<file path="src/rtl/atomic_cnt_pkg.sv">
// rtl/atomic_cnt_pkg.sv - shared types and constants for the atomic counter reader
package atomic_cnt_pkg;

    localparam int DATA_BUS  = 32;
    localparam int COUNT_LEN = 64;

    typedef enum logic [2:0] {
        ST_IDLE   = 3'd0,
        ST_REQ_LO = 3'd1,
        ST_GAP    = 3'd2,
        ST_REQ_HI = 3'd3,
        ST_DONE   = 3'd4
    } rd_state_e;

    // Width of the per-beat timeout counter; never narrower than one bit.
    function automatic int tmo_width(input int timeout_cycles);
        return (timeout_cycles > 2) ? $clog2(timeout_cycles) : 1;
    endfunction

endpackage

</file>
<file path="src/rtl/ack_timeout_cnt.sv">
// rtl/ack_timeout_cnt.sv - per-beat acknowledge timeout counter
module ack_timeout_cnt
    import atomic_cnt_pkg::*;
#(
    parameter int TimeoutCycles = 16
) (
    input  logic clk,
    input  logic reset,
    input  logic clear,
    input  logic enable,
    input  logic ack,
    output logic expired
);

    localparam int CntW = tmo_width(TimeoutCycles);
    localparam logic [CntW-1:0] LastCnt = CntW'(TimeoutCycles - 1);

    logic [CntW-1:0] cnt;

    // An ack in the final cycle wins over the timeout.
    assign expired = enable && !ack && (cnt == LastCnt);

    always_ff @(posedge clk) begin
        if (reset || clear) begin
            cnt <= '0;
        end else if (enable && !ack && !expired) begin
            cnt <= cnt + 1'b1;
        end
    end

endmodule

</file>
<file path="src/rtl/atomic_count_reader.sv">
// rtl/atomic_count_reader.sv - two-beat atomic 64-bit counter snapshot reader
module atomic_count_reader
    import atomic_cnt_pkg::*;
#(
    parameter int DataBus       = DATA_BUS,
    parameter int CountLen      = COUNT_LEN,
    parameter int TimeoutCycles = 16
) (
    input  logic                clk_w,
    input  logic                reset_w,
    input  logic                rd_start_w_i,
    output logic                req_w_o,
    output logic                atomic_w_o,
    input  logic                ack_w_i,
    input  logic [DataBus-1:0]  count_w_i,
    output logic [CountLen-1:0] count_w_o,
    output logic                valid_w_o,
    input  logic                ready_w_i,
    output logic                busy_w_o,
    output logic                err_w_o
);

    rd_state_e state;
    rd_state_e state_nxt;
    logic      in_req;
    logic      tmo_expired;

    assign in_req = (state == ST_REQ_LO) || (state == ST_REQ_HI);

    ack_timeout_cnt #(
        .TimeoutCycles(TimeoutCycles)
    ) u_ack_timeout_cnt (
        .clk    (clk_w),
        .reset  (reset_w),
        .clear  (!in_req),
        .enable (in_req),
        .ack    (ack_w_i),
        .expired(tmo_expired)
    );

    always_comb begin
        state_nxt = state;
        case (state)
            ST_IDLE:   if (rd_start_w_i) state_nxt = ST_REQ_LO;
            ST_REQ_LO: begin
                if (ack_w_i)          state_nxt = ST_GAP;
                else if (tmo_expired) state_nxt = ST_IDLE;
            end
            ST_GAP:    state_nxt = ST_REQ_HI;
            ST_REQ_HI: begin
                if (ack_w_i)          state_nxt = ST_DONE;
                else if (tmo_expired) state_nxt = ST_IDLE;
            end
            ST_DONE:   if (ready_w_i) state_nxt = ST_IDLE;
            default:   state_nxt = ST_IDLE;
        endcase
    end

    // Outputs are decoded from the next state so every port is a flop.
    always_ff @(posedge clk_w) begin
        if (reset_w) begin
            state      <= ST_IDLE;
            req_w_o    <= 1'b0;
            atomic_w_o <= 1'b0;
            valid_w_o  <= 1'b0;
            busy_w_o   <= 1'b0;
            err_w_o    <= 1'b0;
            count_w_o  <= '0;
        end else begin
            state      <= state_nxt;
            req_w_o    <= (state_nxt == ST_REQ_LO) || (state_nxt == ST_REQ_HI);
            atomic_w_o <= (state_nxt == ST_REQ_LO);
            valid_w_o  <= (state_nxt == ST_DONE);
            busy_w_o   <= (state_nxt != ST_IDLE);
            err_w_o    <= tmo_expired;
            if ((state == ST_REQ_LO) && ack_w_i) begin
                count_w_o[DataBus-1:0] <= count_w_i;
            end
            if ((state == ST_REQ_HI) && ack_w_i) begin
                count_w_o[CountLen-1:DataBus] <= count_w_i;
            end
        end
    end

endmodule

</file>
<file path="config.mk">
export PLATFORM = asap7
export DESIGN_NAME = atomic_count_reader
export DESIGN_NICKNAME = d
export VERILOG_FILES = /design/src/rtl/atomic_cnt_pkg.sv /design/src/rtl/ack_timeout_cnt.sv /design/src/rtl/atomic_count_reader.sv
export SDC_FILE = /design/constraint.sdc
export NUM_CORES = 1
export LEC_CHECK = 0
export BUFFER_PORTS_ARGS = -buffer_cell BUFx2_ASAP7_75t_R
export CORE_ASPECT_RATIO = 1.4
export CORE_UTILIZATION = 28
export CORNER = TC
export CTS_CLUSTER_SIZE = 40
export DETAILED_ROUTE_END_ITERATION = 7
export GPL_TIMING_DRIVEN = 0
export PLACE_DENSITY = 0.56
export SLEW_MARGIN = 20
export SYNTH_ARGS = -nofsm -noshare
export SYNTH_HDL_FRONTEND = slang
export SYNTH_SLANG_ARGS = --single-unit
</file>
<file path="constraint.sdc">
# times in ps, capacitances in fF
create_clock -name clk_w -period 510 [get_ports clk_w]
set_input_delay 102 -clock clk_w [delete_from_list [all_inputs] [get_ports clk_w]]
set_output_delay 102 -clock clk_w [all_outputs]
set_load 5 [all_outputs]
</file>
==> run_summary.xml, run 1 <==
<?xml version="1.0" encoding="UTF-8"?>
<metrics>
  <group name="worst_setup_path">
    <metric name="timing.rr.end" unit="">count_w_o[14]$_SDFFE_PP0P_</metric>
    <metric name="timing.critical_path.buf_inv" unit="">2</metric>
    <metric name="timing.critical_path.cells" unit="">INVx3, BUFx2</metric>
    <metric name="worst_setup_start_kind" unit="">register</metric>
    <metric name="crit_required" unit="ps">408</metric>
    <metric name="critical_path.reg2reg.startpoint" unit="">valid_w_o$_SDFF_PP0_</metric>
    <metric name="worstSetupPathType" unit="">register to output port</metric>
    <metric name="worst-path-max-fanout" unit="">6</metric>
    <metric name="reg2reg_setup_slack" unit="ps">259</metric>
    <metric name="worst_ep_arrival_time" unit="ps">193</metric>
    <metric name="worstSetupEndpointType" unit="">output port</metric>
    <metric name="worst_setup_path_startpoint" unit="">valid_w_o$_SDFF_PP0_</metric>
    <metric name="reg2reg_depth" unit="">6</metric>
    <metric name="critPathSlowestCell" unit="">DFFHQNx1_ASAP7_75t_R</metric>
    <metric name="critical_path.top_delay_family" unit="">flip-flops</metric>
    <metric name="slowest_delay" unit="ps">75</metric>
    <metric name="cp.depth" unit="">2</metric>
    <metric name="critical_path.endpoint" unit="">valid_w_o</metric>
  </group>
  <group name="run">
    <metric name="timing.max_cap.violations" unit="">0</metric>
  </group>
  <group name="synthesis">
    <metric name="synth.area.top_cells" unit="">DFFHQNx1_ASAP7_75t_R (50%), OA211x2_ASAP7_75t_R (17%), NAND2x1_ASAP7_75t_R (13%)</metric>
    <metric name="syn-instance-count" unit="">328</metric>
    <metric name="ys_types" unit="">23</metric>
    <metric name="synth_fp_nets" unit="">365</metric>
    <metric name="synth_top_area_share" unit="%">49.8</metric>
    <metric name="synthesis.area" unit="um2">43.3</metric>
    <metric name="ys.warnings.count" unit="">1</metric>
    <metric name="ys_seq_area_share" unit="%">49.8</metric>
    <metric name="synth-seq-cells" unit="">74</metric>
    <metric name="synth_top_cell_by_area" unit="">DFFHQNx1_ASAP7_75t_R</metric>
    <metric name="synthesis.area_per_instance" unit="um2">0.132</metric>
  </group>
  <group name="placement">
    <metric name="place_area" unit="um2">54.2</metric>
    <metric name="placement.setup.worst_slack" unit="ps">206</metric>
    <metric name="place.port_buffers" unit="">105</metric>
    <metric name="place_congestion" unit="">0.504</metric>
    <metric name="detailed_place_hpwl" unit="um">724</metric>
  </group>
  <group name="sta">
    <metric name="clock-skew-final" unit="ps">4.00</metric>
    <metric name="timing.final.ws_setup" unit="ps">215</metric>
    <metric name="timing.final.max_slew_violations" unit="">0</metric>
    <metric name="timing.max_slew.rel_slack" unit="%">81.8</metric>
    <metric name="min_period" unit="ps">295</metric>
    <metric name="timing_worst_slew_pin_value" unit="ps">58.2</metric>
    <metric name="setup_viol" unit="">0</metric>
    <metric name="timing.final.hold_violations" unit="">0</metric>
    <metric name="fin_worst_hold_slack" unit="ps">51.1</metric>
    <metric name="max_freq" unit="MHz">3390</metric>
    <metric name="layout_worst_path_cycle_share" unit="%">57.8</metric>
    <metric name="fin_setup_tns" unit="ps">0</metric>
    <metric name="rsz0062_at_grt" unit="">no</metric>
  </group>
  <group name="pwr">
    <metric name="worst_ir_drop_vdd" unit="mV">2.59</metric>
    <metric name="power" unit="uW">412</metric>
    <metric name="cellPowerDensity" unit="mW/mm2">7290</metric>
    <metric name="power.static_leakage" unit="uW">0.0549</metric>
  </group>
  <group name="worst_hold_path">
    <metric name="timing.hold.worst.class" unit="">primary input to register</metric>
    <metric name="hold_path_depth" unit="">2</metric>
  </group>
  <group name="clocking">
    <metric name="tritoncts.num_buffers" unit="">9</metric>
    <metric name="cts.htree.levels" unit="">3</metric>
    <metric name="clk_latency" unit="ps">62</metric>
    <metric name="cts.reportedPaths.clkPinSlew" unit="ps">24</metric>
    <metric name="holdBufCountCts" unit="">0</metric>
    <metric name="post-cts-setup-buffers" unit="">0</metric>
    <metric name="cts_resized" unit="">0</metric>
    <metric name="clock-root-buffer" unit="">BUFx4_ASAP7_75t_R</metric>
    <metric name="clock_tree.buffer_depth" unit="">2</metric>
    <metric name="numClockSinks" unit="">74</metric>
    <metric name="clock_tree_from_tritoncts" unit="">built</metric>
  </group>
  <group name="run_status">
    <metric name="status" unit="">complete, no violations</metric>
  </group>
  <group name="die">
    <metric name="start_util" unit="%">28.4</metric>
    <metric name="core_area" unit="um2">153</metric>
    <metric name="number_of_rows_created_at_floorplan" unit="">54</metric>
    <metric name="die_area" unit="um2">209</metric>
    <metric name="die_h" unit="um">16.7</metric>
    <metric name="die_width" unit="um">12.5</metric>
    <metric name="ios" unit="">106</metric>
  </group>
  <group name="layout">
    <metric name="layout-drive-gt1-share" unit="%">47.8</metric>
    <metric name="syn2layout_area_growth" unit="%">30.4</metric>
    <metric name="antenna-diode-count" unit="">0</metric>
    <metric name="mostFrequentLayoutCells" unit="">BUFx2_ASAP7_75t_R (113), INVx1_ASAP7_75t_R (74), DFFHQNx1_ASAP7_75t_R (74), NAND2x1_ASAP7_75t_R (65), OA211x2_ASAP7_75t_R (64)</metric>
    <metric name="nNetsFinal" unit="">481</metric>
    <metric name="leading_cell_type_in_the_layout_fill_and_taps_excluded" unit="">BUFx2_ASAP7_75t_R</metric>
    <metric name="final_design_instance_area_without_fill" unit="um2">56.5</metric>
    <metric name="fillerInstances" unit="">820</metric>
  </group>
  <group name="route">
    <metric name="number_of_nets_still_failing_antenna_checks_after_routing" unit="">0</metric>
    <metric name="detail_route.wl_per_cell" unit="um">1.75</metric>
    <metric name="drc_errors" unit="">0</metric>
    <metric name="postRouteWirelength" unit="um">973</metric>
    <metric name="drt_pass1_iterations" unit="">2</metric>
    <metric name="drt_first_iter_violations" unit="">53</metric>
    <metric name="route.detailed.vias_per_inst" unit="">5.71</metric>
    <metric name="route.vias.total" unit="">3174</metric>
  </group>
  <group name="global_routing">
    <metric name="grt_pass1_vias" unit="">3245</metric>
    <metric name="globalRouteTotalUtil" unit="%">5.80</metric>
    <metric name="global_route.overflow_total" unit="">0</metric>
    <metric name="grt_max_degree" unit="">13</metric>
    <metric name="grt_first_pass_wirelength" unit="um">1530</metric>
  </group>
</metrics>
worst min path at each step:
| stage | startpoint | to | slack (ps) |
|---|---|---|---|
| final | reset_w | valid_w_o$_SDFF_PP0_ | 51 |
| after global placement | u_ack_timeout_cnt.cnt[3]$_SDFFE_PP0P_ | u_ack_timeout_cnt.cnt[2]$_SDFFE_PP0P_ | 57 |
| after floorplan | u_ack_timeout_cnt.cnt[3]$_SDFFE_PP0P_ | u_ack_timeout_cnt.cnt[2]$_SDFFE_PP0P_ | 54 |
| after CTS | reset_w | valid_w_o$_SDFF_PP0_ | 49 |
| after global routing | reset_w | valid_w_o$_SDFF_PP0_ | 48 |
| after detailed placement | u_ack_timeout_cnt.cnt[3]$_SDFFE_PP0P_ | u_ack_timeout_cnt.cnt[2]$_SDFFE_PP0P_ | 57 |
cell families after synthesis:
logic type | share of synthesized area, %
buffers and inverters | 13.2
AND/OR/NAND/NOR | 17.1
flip-flops | 49.8
AO/OA/AOI/OAI | 19.6
XOR/XNOR | 0.370
through the flow:
step / utilization (%) / instances
3_3_place_gp: 35.5 / 541
3_5_place_dp: 35.5 / 541
4_1_cts: 37.0 / 556
6_report: 37.0 / 556
2_1_floorplan: - / 328
5_1_grt: 37.0 / 556
synthesized netlist by cell type:
cell type             number
NOR2x1_ASAP7_75t_R         1
BUFx2_ASAP7_75t_R          8
OR4x1_ASAP7_75t_R          4
AO21x1_ASAP7_75t_R         2
OA31x2_ASAP7_75t_R         1
AOI21x1_ASAP7_75t_R        2
OA211x2_ASAP7_75t_R       64
AND5x1_ASAP7_75t_R         1
DFFHQNx1_ASAP7_75t_R      74
OAI21x1_ASAP7_75t_R        1
OR3x1_ASAP7_75t_R          4
BUFx6f_ASAP7_75t_R         4
AND2x2_ASAP7_75t_R         2
OR5x1_ASAP7_75t_R          1
BUFx3_ASAP7_75t_R          8
AND4x1_ASAP7_75t_R         1
AND3x1_ASAP7_75t_R         4
XOR2x2_ASAP7_75t_R         1
NAND2x1_ASAP7_75t_R       65
BUFx12f_ASAP7_75t_R        2
INVx3_ASAP7_75t_R          1
OA21x2_ASAP7_75t_R         3
INVx1_ASAP7_75t_R         74
final cells by class:
class                           count  area [um2]  area share, %
Sequential cell                    74        21.6           38.2
Multi-Input combinational cell    157        16.1           28.4
Timing Repair Buffer              105        7.65           13.5
Inverter                           75        3.31           5.85
Tap cell                          108        3.15           5.57
Buffer                             22        2.39           4.23
Clock buffer                       14        2.32           4.10
Clock inverter                      1      0.0729          0.129
flip-flops by register name, indices dropped and copies added, names as in the netlist:
signal / count
state: 2
err_w_o: 1
u_ack_timeout_cnt.cnt: 4
atomic_w_o: 1
count_w_o: 64
busy_w_o: 1
valid_w_o: 1
metal layers:
| metal | wire length, um | global-route usage, % | up-vias |
|---|---|---|---|
| M6 | 0 | 0 | 0 |
| M4 | 89 | 2.33 | 62 |
| M5 | 53 | 2.79 | 0 |
| M2 | 372 | 12.1 | 1649 |
| M1 | - | - | 1283 |
| M7 | 0 | 0 | - |
| M3 | 457 | 11.3 | 180 |
report_power, final:
part | total [uW] | switching, uW | leakage [uW] | internal [uW]
clock | 152 | 60.3 | 0.00333 | 91.3
combinational | 69.0 | 38.7 | 0.0352 | 30.3
sequential | 192 | 6.42 | 0.0164 | 185
Note: power is estimated with default switching activity, not from simulation.
==> run 2: changes to the inputs <==
--- a/config.mk
+++ b/config.mk
@@ -12,7 +12,7 @@
 export CTS_CLUSTER_SIZE = 40
 export DETAILED_ROUTE_END_ITERATION = 7
 export GPL_TIMING_DRIVEN = 0
-export PLACE_DENSITY = 0.56
+export PLACE_DENSITY = 0.58
 export SLEW_MARGIN = 20
 export SYNTH_ARGS = -nofsm -noshare
 export SYNTH_HDL_FRONTEND = slang
==> constraint.sdc (replaced) <==
# times in ps, capacitances in fF
create_clock -name clk_w -period 270 [get_ports clk_w]
set_input_delay 54 -clock clk_w [delete_from_list [all_inputs] [get_ports clk_w]]
set_output_delay 54 -clock clk_w [all_outputs]
set_load 5 [all_outputs]
==> run 2 against run 1 <==
Effect of this change:
- global-route usage about the same
- first-iteration DRC count is the same
- critical endpoint is now count_w_o[5]$_SDFFE_PP0P_
- clock power increased by 74%
- setup slack got worse by 200 ps
- hold slack worse by 46 ps
- utilization shrank 0.12 points
- design area decreased by 0.34%
- combinational power rose by 88%
==> run_summary.xml, run 2 (synthesized netlist as in run 1, its figures left out) <==
<?xml version="1.0" encoding="UTF-8"?>
<metrics>
  <group name="run_status">
    <metric name="status" unit="">complete, no violations</metric>
  </group>
  <group name="sta">
    <metric name="timing.max_slew.rel_slack" unit="%">81.9</metric>
    <metric name="setup_viol" unit="">0</metric>
    <metric name="fin_setup_tns" unit="ps">0</metric>
    <metric name="timing_worst_slew_pin_value" unit="ps">58.0</metric>
    <metric name="layout_worst_path_cycle_share" unit="%">93.3</metric>
    <metric name="clock-skew-final" unit="ps">4.01</metric>
    <metric name="max_freq" unit="MHz">3970</metric>
    <metric name="rsz0062_at_grt" unit="">no</metric>
    <metric name="timing.final.hold_violations" unit="">0</metric>
    <metric name="min_period" unit="ps">252</metric>
    <metric name="timing.final.max_slew_violations" unit="">0</metric>
  </group>
  <group name="layout">
    <metric name="antenna-diode-count" unit="">0</metric>
    <metric name="mostFrequentLayoutCells" unit="">BUFx2_ASAP7_75t_R (115), INVx1_ASAP7_75t_R (74), DFFHQNx1_ASAP7_75t_R (74), NAND2x1_ASAP7_75t_R (65), OA211x2_ASAP7_75t_R (64)</metric>
    <metric name="leading_cell_type_in_the_layout_fill_and_taps_excluded" unit="">BUFx2_ASAP7_75t_R</metric>
    <metric name="final_design_instance_area_without_fill" unit="um2">56.4</metric>
    <metric name="largest_register_ffs" unit="">64</metric>
    <metric name="syn2layout_area_growth" unit="%">30.0</metric>
    <metric name="nNetsFinal" unit="">481</metric>
    <metric name="fillerInstances" unit="">803</metric>
    <metric name="reg_top3" unit="">count_w_o (64), u_ack_timeout_cnt.cnt (4), state (2)</metric>
    <metric name="regMostFlops" unit="">count_w_o</metric>
    <metric name="layout-drive-gt1-share" unit="%">47.9</metric>
  </group>
  <group name="clocking">
    <metric name="clock_tree_from_tritoncts" unit="">built</metric>
    <metric name="clock-root-buffer" unit="">BUFx4_ASAP7_75t_R</metric>
    <metric name="cts_resized" unit="">0</metric>
    <metric name="numClockSinks" unit="">74</metric>
    <metric name="holdBufCountCts" unit="">0</metric>
    <metric name="clock_tree.buffer_depth" unit="">2</metric>
    <metric name="cts.reportedPaths.clkPinSlew" unit="ps">24</metric>
    <metric name="clk_latency" unit="ps">62</metric>
    <metric name="post-cts-setup-buffers" unit="">0</metric>
    <metric name="tritoncts.num_buffers" unit="">9</metric>
    <metric name="cts.htree.levels" unit="">3</metric>
  </group>
  <group name="placement">
    <metric name="place.port_buffers" unit="">105</metric>
    <metric name="detailed_place_hpwl" unit="um">733</metric>
    <metric name="place_area" unit="um2">54.2</metric>
    <metric name="place_congestion" unit="">0.530</metric>
  </group>
  <group name="route">
    <metric name="drt_first_iter_violations" unit="">53</metric>
    <metric name="route.detailed.vias_per_inst" unit="">5.61</metric>
    <metric name="drt_pass1_iterations" unit="">3</metric>
    <metric name="route.vias.total" unit="">3126</metric>
    <metric name="postRouteWirelength" unit="um">974</metric>
    <metric name="drc_errors" unit="">0</metric>
    <metric name="number_of_nets_still_failing_antenna_checks_after_routing" unit="">0</metric>
    <metric name="detail_route.wl_per_cell" unit="um">1.75</metric>
  </group>
  <group name="pwr">
    <metric name="worst_ir_drop_vdd" unit="mV">4.48</metric>
    <metric name="power.static_leakage" unit="uW">0.0545</metric>
    <metric name="cellPowerDensity" unit="mW/mm2">13400</metric>
  </group>
  <group name="worst_hold_path">
    <metric name="timing.hold.worst.class" unit="">primary input to register</metric>
    <metric name="holdPathEnd" unit="">valid_w_o$_SDFF_PP0_</metric>
    <metric name="hold_path_depth" unit="">2</metric>
    <metric name="start_point_of_the_worst_min_delay_path" unit="">reset_w</metric>
  </group>
  <group name="worst_setup_path">
    <metric name="worstSetupPathType" unit="">register to register</metric>
    <metric name="timing.critical_path.cells" unit="">INVx1, OR4x1, BUFx3, BUFx6f, NAND2x1, OA211x2</metric>
    <metric name="worstSetupEndpointType" unit="">register</metric>
    <metric name="timing.critical_path.buf_inv" unit="">3</metric>
    <metric name="critPathSlowestCell" unit="">DFFHQNx1_ASAP7_75t_R</metric>
    <metric name="worst_setup_start_kind" unit="">register</metric>
    <metric name="reg2reg_depth" unit="">6</metric>
    <metric name="critical_path.top_delay_family" unit="">buffers and inverters</metric>
    <metric name="critical_path.reg2reg.startpoint" unit="">state[1]$_SDFF_PP0_</metric>
    <metric name="worst_ep_arrival_time" unit="ps">303</metric>
    <metric name="reg2reg_setup_slack" unit="ps">18</metric>
    <metric name="crit_required" unit="ps">321</metric>
    <metric name="slowest_delay" unit="ps">71</metric>
    <metric name="worst-path-max-fanout" unit="">10</metric>
    <metric name="timing.rr.end" unit="">count_w_o[5]$_SDFFE_PP0P_</metric>
  </group>
  <group name="global_routing">
    <metric name="grt_pass1_vias" unit="">3285</metric>
    <metric name="grt_first_pass_wirelength" unit="um">1540</metric>
    <metric name="grt_max_degree" unit="">13</metric>
    <metric name="global_route.overflow_total" unit="">0</metric>
    <metric name="globalRouteTotalUtil" unit="%">5.81</metric>
  </group>
  <group name="run">
    <metric name="timing.max_cap.violations" unit="">0</metric>
  </group>
  <group name="die">
    <metric name="number_of_rows_created_at_floorplan" unit="">54</metric>
    <metric name="start_util" unit="%">28.4</metric>
    <metric name="ios" unit="">106</metric>
    <metric name="die_width" unit="um">12.5</metric>
    <metric name="die_area" unit="um2">209</metric>
    <metric name="core_area" unit="um2">153</metric>
    <metric name="die_h" unit="um">16.7</metric>
  </group>
</metrics>
## run 2: worst max-delay path by stage
stage	start	cells after the start	slack, ps	end
6_report	state[1]$_SDFF_PP0_	6	18	count_w_o[5]$_SDFFE_PP0P_
5_1_grt	state[1]$_SDFF_PP0_	6	10	count_w_o[5]$_SDFFE_PP0P_
4_1_cts	state[1]$_SDFF_PP0_	6	19	count_w_o[5]$_SDFFE_PP0P_
3_5_place_dp	ack_w_i	7	12	count_w_o[14]$_SDFFE_PP0P_
3_3_place_gp	ack_w_i	7	12	count_w_o[4]$_SDFFE_PP0P_
2_1_floorplan	valid_w_o$_SDFF_PP0_	6	27	count_w_o[14]$_SDFFE_PP0P_
## run 2: cell type report
class                   count  area (um2)  share of cell area [%]
multi-input cells         157        16.1                    28.5
flip-flops and latches     74        21.6                    38.3
repair buffers            105        7.65                    13.6
inverters                  75        3.31                    5.87
plain buffers              22        2.39                    4.24
clock inverters             2       0.146                   0.259
clock buffers              14        2.06                    3.65
well taps                 108        3.15                    5.59
## run 2: metrics by stage
stage,hold slack (ps),setup WS (ps),std cells,utilization [%],total power (uW)
2_1_floorplan,50.1,27.1,328,-,468
3_3_place_gp,55.8,12.4,541,35.5,507
3_5_place_dp,57.4,12.4,541,35.5,508
4_1_cts,2.62,19.2,557,36.9,764
5_1_grt,1.23,10.4,557,36.9,780
6_report,4.75,18.0,557,36.9,757
## run 2: where the power goes
group / internal (uW) / switching [uW]
combinational: 57.2 / 72.8
sequential: 350 / 12.2
clock: 150 / 115
total: 557 / 200
## run 2: layer usage
metal  GRT usage, %  up-vias  wire, um
M1                -     1284         -
M2             12.0     1624       373
M3             11.2      150       460
M4             2.13       68        76
M5             3.19        0        63
M6                0        0         0
M7                0        -         0
==> run 3: changes to the inputs <==
--- a/config.mk
+++ b/config.mk
@@ -5,6 +5,7 @@
 export SDC_FILE = /design/constraint.sdc
 export NUM_CORES = 1
 export LEC_CHECK = 0
+export ABC_AREA = 1
 export BUFFER_PORTS_ARGS = -buffer_cell BUFx2_ASAP7_75t_R
 export CORE_ASPECT_RATIO = 1.4
 export CORE_UTILIZATION = 28
@@ -12,7 +13,7 @@
 export CTS_CLUSTER_SIZE = 40
 export DETAILED_ROUTE_END_ITERATION = 7
 export GPL_TIMING_DRIVEN = 0
-export PLACE_DENSITY = 0.58
+export PLACE_DENSITY = 0.57
 export SLEW_MARGIN = 20
 export SYNTH_ARGS = -nofsm -noshare
 export SYNTH_HDL_FRONTEND = slang
==> run 3 against run 2 <==
Effect of this change:
- final cell count increased by 2.3%
- clock skew decreased by 0.33 ps
- maximum frequency increased by 2.3%
- sequential share of layout area decreased by 2.4 points
- utilization decreased by 0.45 points
- first-iteration DRC count decreased by 89%
- critical path depth decreased by 4
- die area increased by 7.9%
- synthesized cell count increased by 2.7%
==> run_summary.xml, run 3 <==
<?xml version="1.0" encoding="UTF-8"?>
<metrics>
  <group name="worst_setup_path">
    <metric name="worstSetupEndpointType" unit="">output port</metric>
    <metric name="critical_path.top_delay_family" unit="">flip-flops</metric>
    <metric name="reg2reg_depth" unit="">5</metric>
    <metric name="crit_required" unit="ps">216</metric>
    <metric name="timing.rr.end" unit="">count_w_o[22]$_SDFFE_PP0P_</metric>
    <metric name="timing.critical_path.cells" unit="">INVx2, BUFx2</metric>
    <metric name="worst-path-max-fanout" unit="">5</metric>
    <metric name="worst_ep_arrival_time" unit="ps">192</metric>
    <metric name="critPathSlowestCell" unit="">DFFHQNx1_ASAP7_75t_R</metric>
    <metric name="slowest_delay" unit="ps">77</metric>
    <metric name="reg2reg_setup_slack" unit="ps">33</metric>
    <metric name="worst_setup_start_kind" unit="">register</metric>
    <metric name="critical_path.reg2reg.startpoint" unit="">valid_w_o$_SDFF_PP0_</metric>
    <metric name="timing.critical_path.buf_inv" unit="">2</metric>
    <metric name="worstSetupPathType" unit="">register to output port</metric>
  </group>
  <group name="die">
    <metric name="ios" unit="">106</metric>
    <metric name="number_of_rows_created_at_floorplan" unit="">56</metric>
    <metric name="start_util" unit="%">28.7</metric>
    <metric name="die_area" unit="um2">226</metric>
    <metric name="die_h" unit="um">17.4</metric>
    <metric name="die_width" unit="um">13.0</metric>
    <metric name="core_area" unit="um2">165</metric>
  </group>
  <group name="synthesis">
    <metric name="asyncSetResetFlopFracSynth" unit="%">0</metric>
    <metric name="synthesis.area_per_instance" unit="um2">0.140</metric>
    <metric name="ys.warnings.count" unit="">1</metric>
    <metric name="synth.top_cells.by_count" unit="">INVx1_ASAP7_75t_R (76), DFFHQNx1_ASAP7_75t_R (74), NOR2x1_ASAP7_75t_R (40), AOI21x1_ASAP7_75t_R (38), OAI21x1_ASAP7_75t_R (33)</metric>
    <metric name="synth_top_area_share" unit="%">45.6</metric>
    <metric name="synth.area.top_cells" unit="">DFFHQNx1_ASAP7_75t_R (46%), AOI211x1_ASAP7_75t_R (12%), AOI21x1_ASAP7_75t_R (9.4%)</metric>
    <metric name="ys_flop_type" unit="">DFFHQNx1_ASAP7_75t_R</metric>
    <metric name="synth-seq-cells" unit="">74</metric>
    <metric name="ys_types" unit="">25</metric>
    <metric name="post-synth-top-count-cell" unit="">INVx1_ASAP7_75t_R</metric>
    <metric name="ys_seq_area_share" unit="%">45.6</metric>
    <metric name="syn-instance-count" unit="">337</metric>
    <metric name="synthesis.area" unit="um2">47.3</metric>
    <metric name="synth_top_cell_by_area" unit="">DFFHQNx1_ASAP7_75t_R</metric>
    <metric name="synth_fp_nets" unit="">374</metric>
  </group>
  <group name="pwr">
    <metric name="power" unit="uW">712</metric>
    <metric name="switching_share" unit="%">28.9</metric>
    <metric name="power.static_leakage" unit="uW">0.0527</metric>
    <metric name="share_clk_of_total_power" unit="%">33.1</metric>
    <metric name="combinationalPowerShare" unit="%">16.7</metric>
    <metric name="power.sequential.fraction" unit="%">50.2</metric>
    <metric name="cellInternalPower" unit="uW">506</metric>
    <metric name="cellPowerDensity" unit="mW/mm2">11800</metric>
    <metric name="p_sw" unit="uW">206</metric>
    <metric name="worst_ir_drop_vdd" unit="mV">5.97</metric>
  </group>
  <group name="layout">
    <metric name="mostFrequentLayoutCells" unit="">BUFx2_ASAP7_75t_R (113), INVx1_ASAP7_75t_R (76), DFFHQNx1_ASAP7_75t_R (74), NOR2x1_ASAP7_75t_R (40), AOI21x1_ASAP7_75t_R (38)</metric>
    <metric name="layout-drive-gt1-share" unit="%">33.8</metric>
    <metric name="reg_top3" unit="">count_w_o (64), u_ack_timeout_cnt.cnt (4), state (2)</metric>
    <metric name="antenna-diode-count" unit="">0</metric>
    <metric name="syn2layout_area_growth" unit="%">27.1</metric>
    <metric name="largest_register_ffs" unit="">64</metric>
    <metric name="regMostFlops" unit="">count_w_o</metric>
    <metric name="leading_cell_type_in_the_layout_fill_and_taps_excluded" unit="">BUFx2_ASAP7_75t_R</metric>
    <metric name="nNetsFinal" unit="">490</metric>
    <metric name="final_design_instance_area_without_fill" unit="um2">60.1</metric>
  </group>
  <group name="sta">
    <metric name="min_period" unit="ps">246</metric>
    <metric name="rsz0062_at_grt" unit="">no</metric>
    <metric name="timing.final.hold_violations" unit="">0</metric>
    <metric name="setup_viol" unit="">0</metric>
    <metric name="layout_worst_path_cycle_share" unit="%">91.2</metric>
    <metric name="timing.final.ws_setup" unit="ps">23.7</metric>
    <metric name="clock-skew-final" unit="ps">3.68</metric>
    <metric name="max_freq" unit="MHz">4060</metric>
    <metric name="timing_worst_slew_pin_value" unit="ps">74.3</metric>
    <metric name="timing.max_slew.rel_slack" unit="%">76.8</metric>
    <metric name="timing.final.max_slew_violations" unit="">0</metric>
    <metric name="fin_setup_tns" unit="ps">0</metric>
  </group>
  <group name="worst_hold_path">
    <metric name="holdPathEnd" unit="">count_w_o[28]$_SDFFE_PP0P_</metric>
    <metric name="hold_path_depth" unit="">3</metric>
    <metric name="timing.hold.worst.class" unit="">primary input to register</metric>
    <metric name="start_point_of_the_worst_min_delay_path" unit="">count_w_i[28]</metric>
  </group>
  <group name="clocking">
    <metric name="tritoncts.num_buffers" unit="">9</metric>
    <metric name="clock_tree_from_tritoncts" unit="">built</metric>
    <metric name="clk_latency" unit="ps">63</metric>
    <metric name="cts.reportedPaths.clkPinSlew" unit="ps">25</metric>
    <metric name="numClockSinks" unit="">74</metric>
    <metric name="holdBufCountCts" unit="">0</metric>
    <metric name="cts_resized" unit="">0</metric>
    <metric name="clock_tree.buffer_depth" unit="">2</metric>
    <metric name="post-cts-setup-buffers" unit="">0</metric>
    <metric name="cts.htree.levels" unit="">3</metric>
    <metric name="clock-root-buffer" unit="">BUFx4_ASAP7_75t_R</metric>
  </group>
  <group name="global_routing">
    <metric name="grt_max_degree" unit="">13</metric>
    <metric name="global_route.overflow_total" unit="">0</metric>
    <metric name="globalRouteTotalUtil" unit="%">5.60</metric>
    <metric name="grt_first_pass_wirelength" unit="um">1580</metric>
    <metric name="grt_pass1_vias" unit="">3234</metric>
  </group>
  <group name="route">
    <metric name="drc_errors" unit="">0</metric>
    <metric name="postRouteWirelength" unit="um">1000</metric>
    <metric name="route.vias.total" unit="">3127</metric>
    <metric name="detail_route.wl_per_cell" unit="um">1.76</metric>
    <metric name="number_of_nets_still_failing_antenna_checks_after_routing" unit="">0</metric>
    <metric name="drt_pass1_iterations" unit="">3</metric>
    <metric name="drt_first_iter_violations" unit="">6</metric>
    <metric name="route.detailed.vias_per_inst" unit="">5.49</metric>
  </group>
  <group name="placement">
    <metric name="detailed_place_hpwl" unit="um">783</metric>
    <metric name="place_area" unit="um2">58.2</metric>
    <metric name="place_congestion" unit="">0.504</metric>
    <metric name="place.port_buffers" unit="">105</metric>
    <metric name="placement.setup.worst_slack" unit="ps">32.0</metric>
  </group>
  <group name="run">
    <metric name="timing.max_cap.violations" unit="">0</metric>
  </group>
  <group name="run_status">
    <metric name="status" unit="">complete, no violations</metric>
  </group>
</metrics>
run 3: cell types whose count changed after synthesis, moves of 32 or more:
cell                  previous run  this run
AOI21x1_ASAP7_75t_R              2        38
OAI21x1_ASAP7_75t_R              1        33
NAND2x1_ASAP7_75t_R             65         4
AOI211x1_ASAP7_75t_R             0        32
NOR2x1_ASAP7_75t_R               1        40
OA211x2_ASAP7_75t_R             64         0
run 3: layout make-up:
cell class                      instances  area, um2
Fill cell                             820        105
Sequential cell                        74       21.6
Multi-Input combinational cell        164       19.7
Timing Repair Buffer                  105       7.65
Inverter                               78       3.47
Tap cell                              112       3.27
Buffer                                 21       2.52
Clock buffer                           13       1.66
Clock inverter                          3      0.219
run 3: worst register-to-register path, stage by stage (launching register included):
cell                  delay (ps)
DFFHQNx1_ASAP7_75t_R          80
INVx4_ASAP7_75t_R             17
OR4x1_ASAP7_75t_R             35
BUFx3_ASAP7_75t_R             31
BUFx3_ASAP7_75t_R             40
AOI21x1_ASAP7_75t_R           22
run 3: power by group through the flow:
| stage | logic (uW) | clock network [uW] | registers (uW) |
|---|---|---|---|
| after floorplan | 82.4 | 0 | 370 |
| after global placement | 120 | 0 | 371 |
| after detailed placement | 121 | 0 | 372 |
| after CTS | 121 | 241 | 358 |
| after global routing | 125 | 251 | 359 |
| final | 119 | 235 | 358 |
run 3: worst max-delay path by stage:
| stage | start | end | slack (ps) | depth (start not counted) |
|---|---|---|---|---|
| floorplan | valid_w_o$_SDFF_PP0_ | count_w_o[10]$_SDFFE_PP0P_ | 43 | 5 |
| global placement | ack_w_i | count_w_o[21]$_SDFFE_PP0P_ | 35 | 6 |
| detailed placement | ack_w_i | count_w_o[23]$_SDFFE_PP0P_ | 32 | 6 |
| CTS | state[0]$_SDFF_PP0_ | req_w_o | 21 | 2 |
| global route | valid_w_o$_SDFF_PP0_ | valid_w_o | 15 | 2 |
| finish | state[0]$_SDFF_PP0_ | req_w_o | 24 | 2 |
run 3: cell families (layout without fill, tap and decap cells):
kind of cell / Yosys count / after routing / share of synthesized area, %
buffers and inverters: 99 / 220 / 12.7
xor gates and xnor gates: 2 / 2 / 0.678
DFF: 74 / 74 / 45.6
and+or+nand+nor: 54 / 54 / 10.4
AOI/OAI and AO/OA: 108 / 108 / 30.6
run 3: through the flow:
stage | utilization (%) | instances | hold WS [ps]
3_3_place_gp | 35.3 | 554 | 52.7
4_1_cts | 36.4 | 570 | 10.2
2_1_floorplan | - | 337 | 51.4
6_report | 36.4 | 570 | 12.1
5_1_grt | 36.4 | 570 | 8.81
3_5_place_dp | 35.3 | 554 | 53.3
run 3: metal layers:
metal  global-route usage (%)  share of wire, %  wire length (um)
M4                       1.88               6.8                68
M7                          0                 0                 0
M5                       3.08               7.0                70
M2                       11.5                38               378
M3                       11.0                49               487
M6                          0                 0                 0
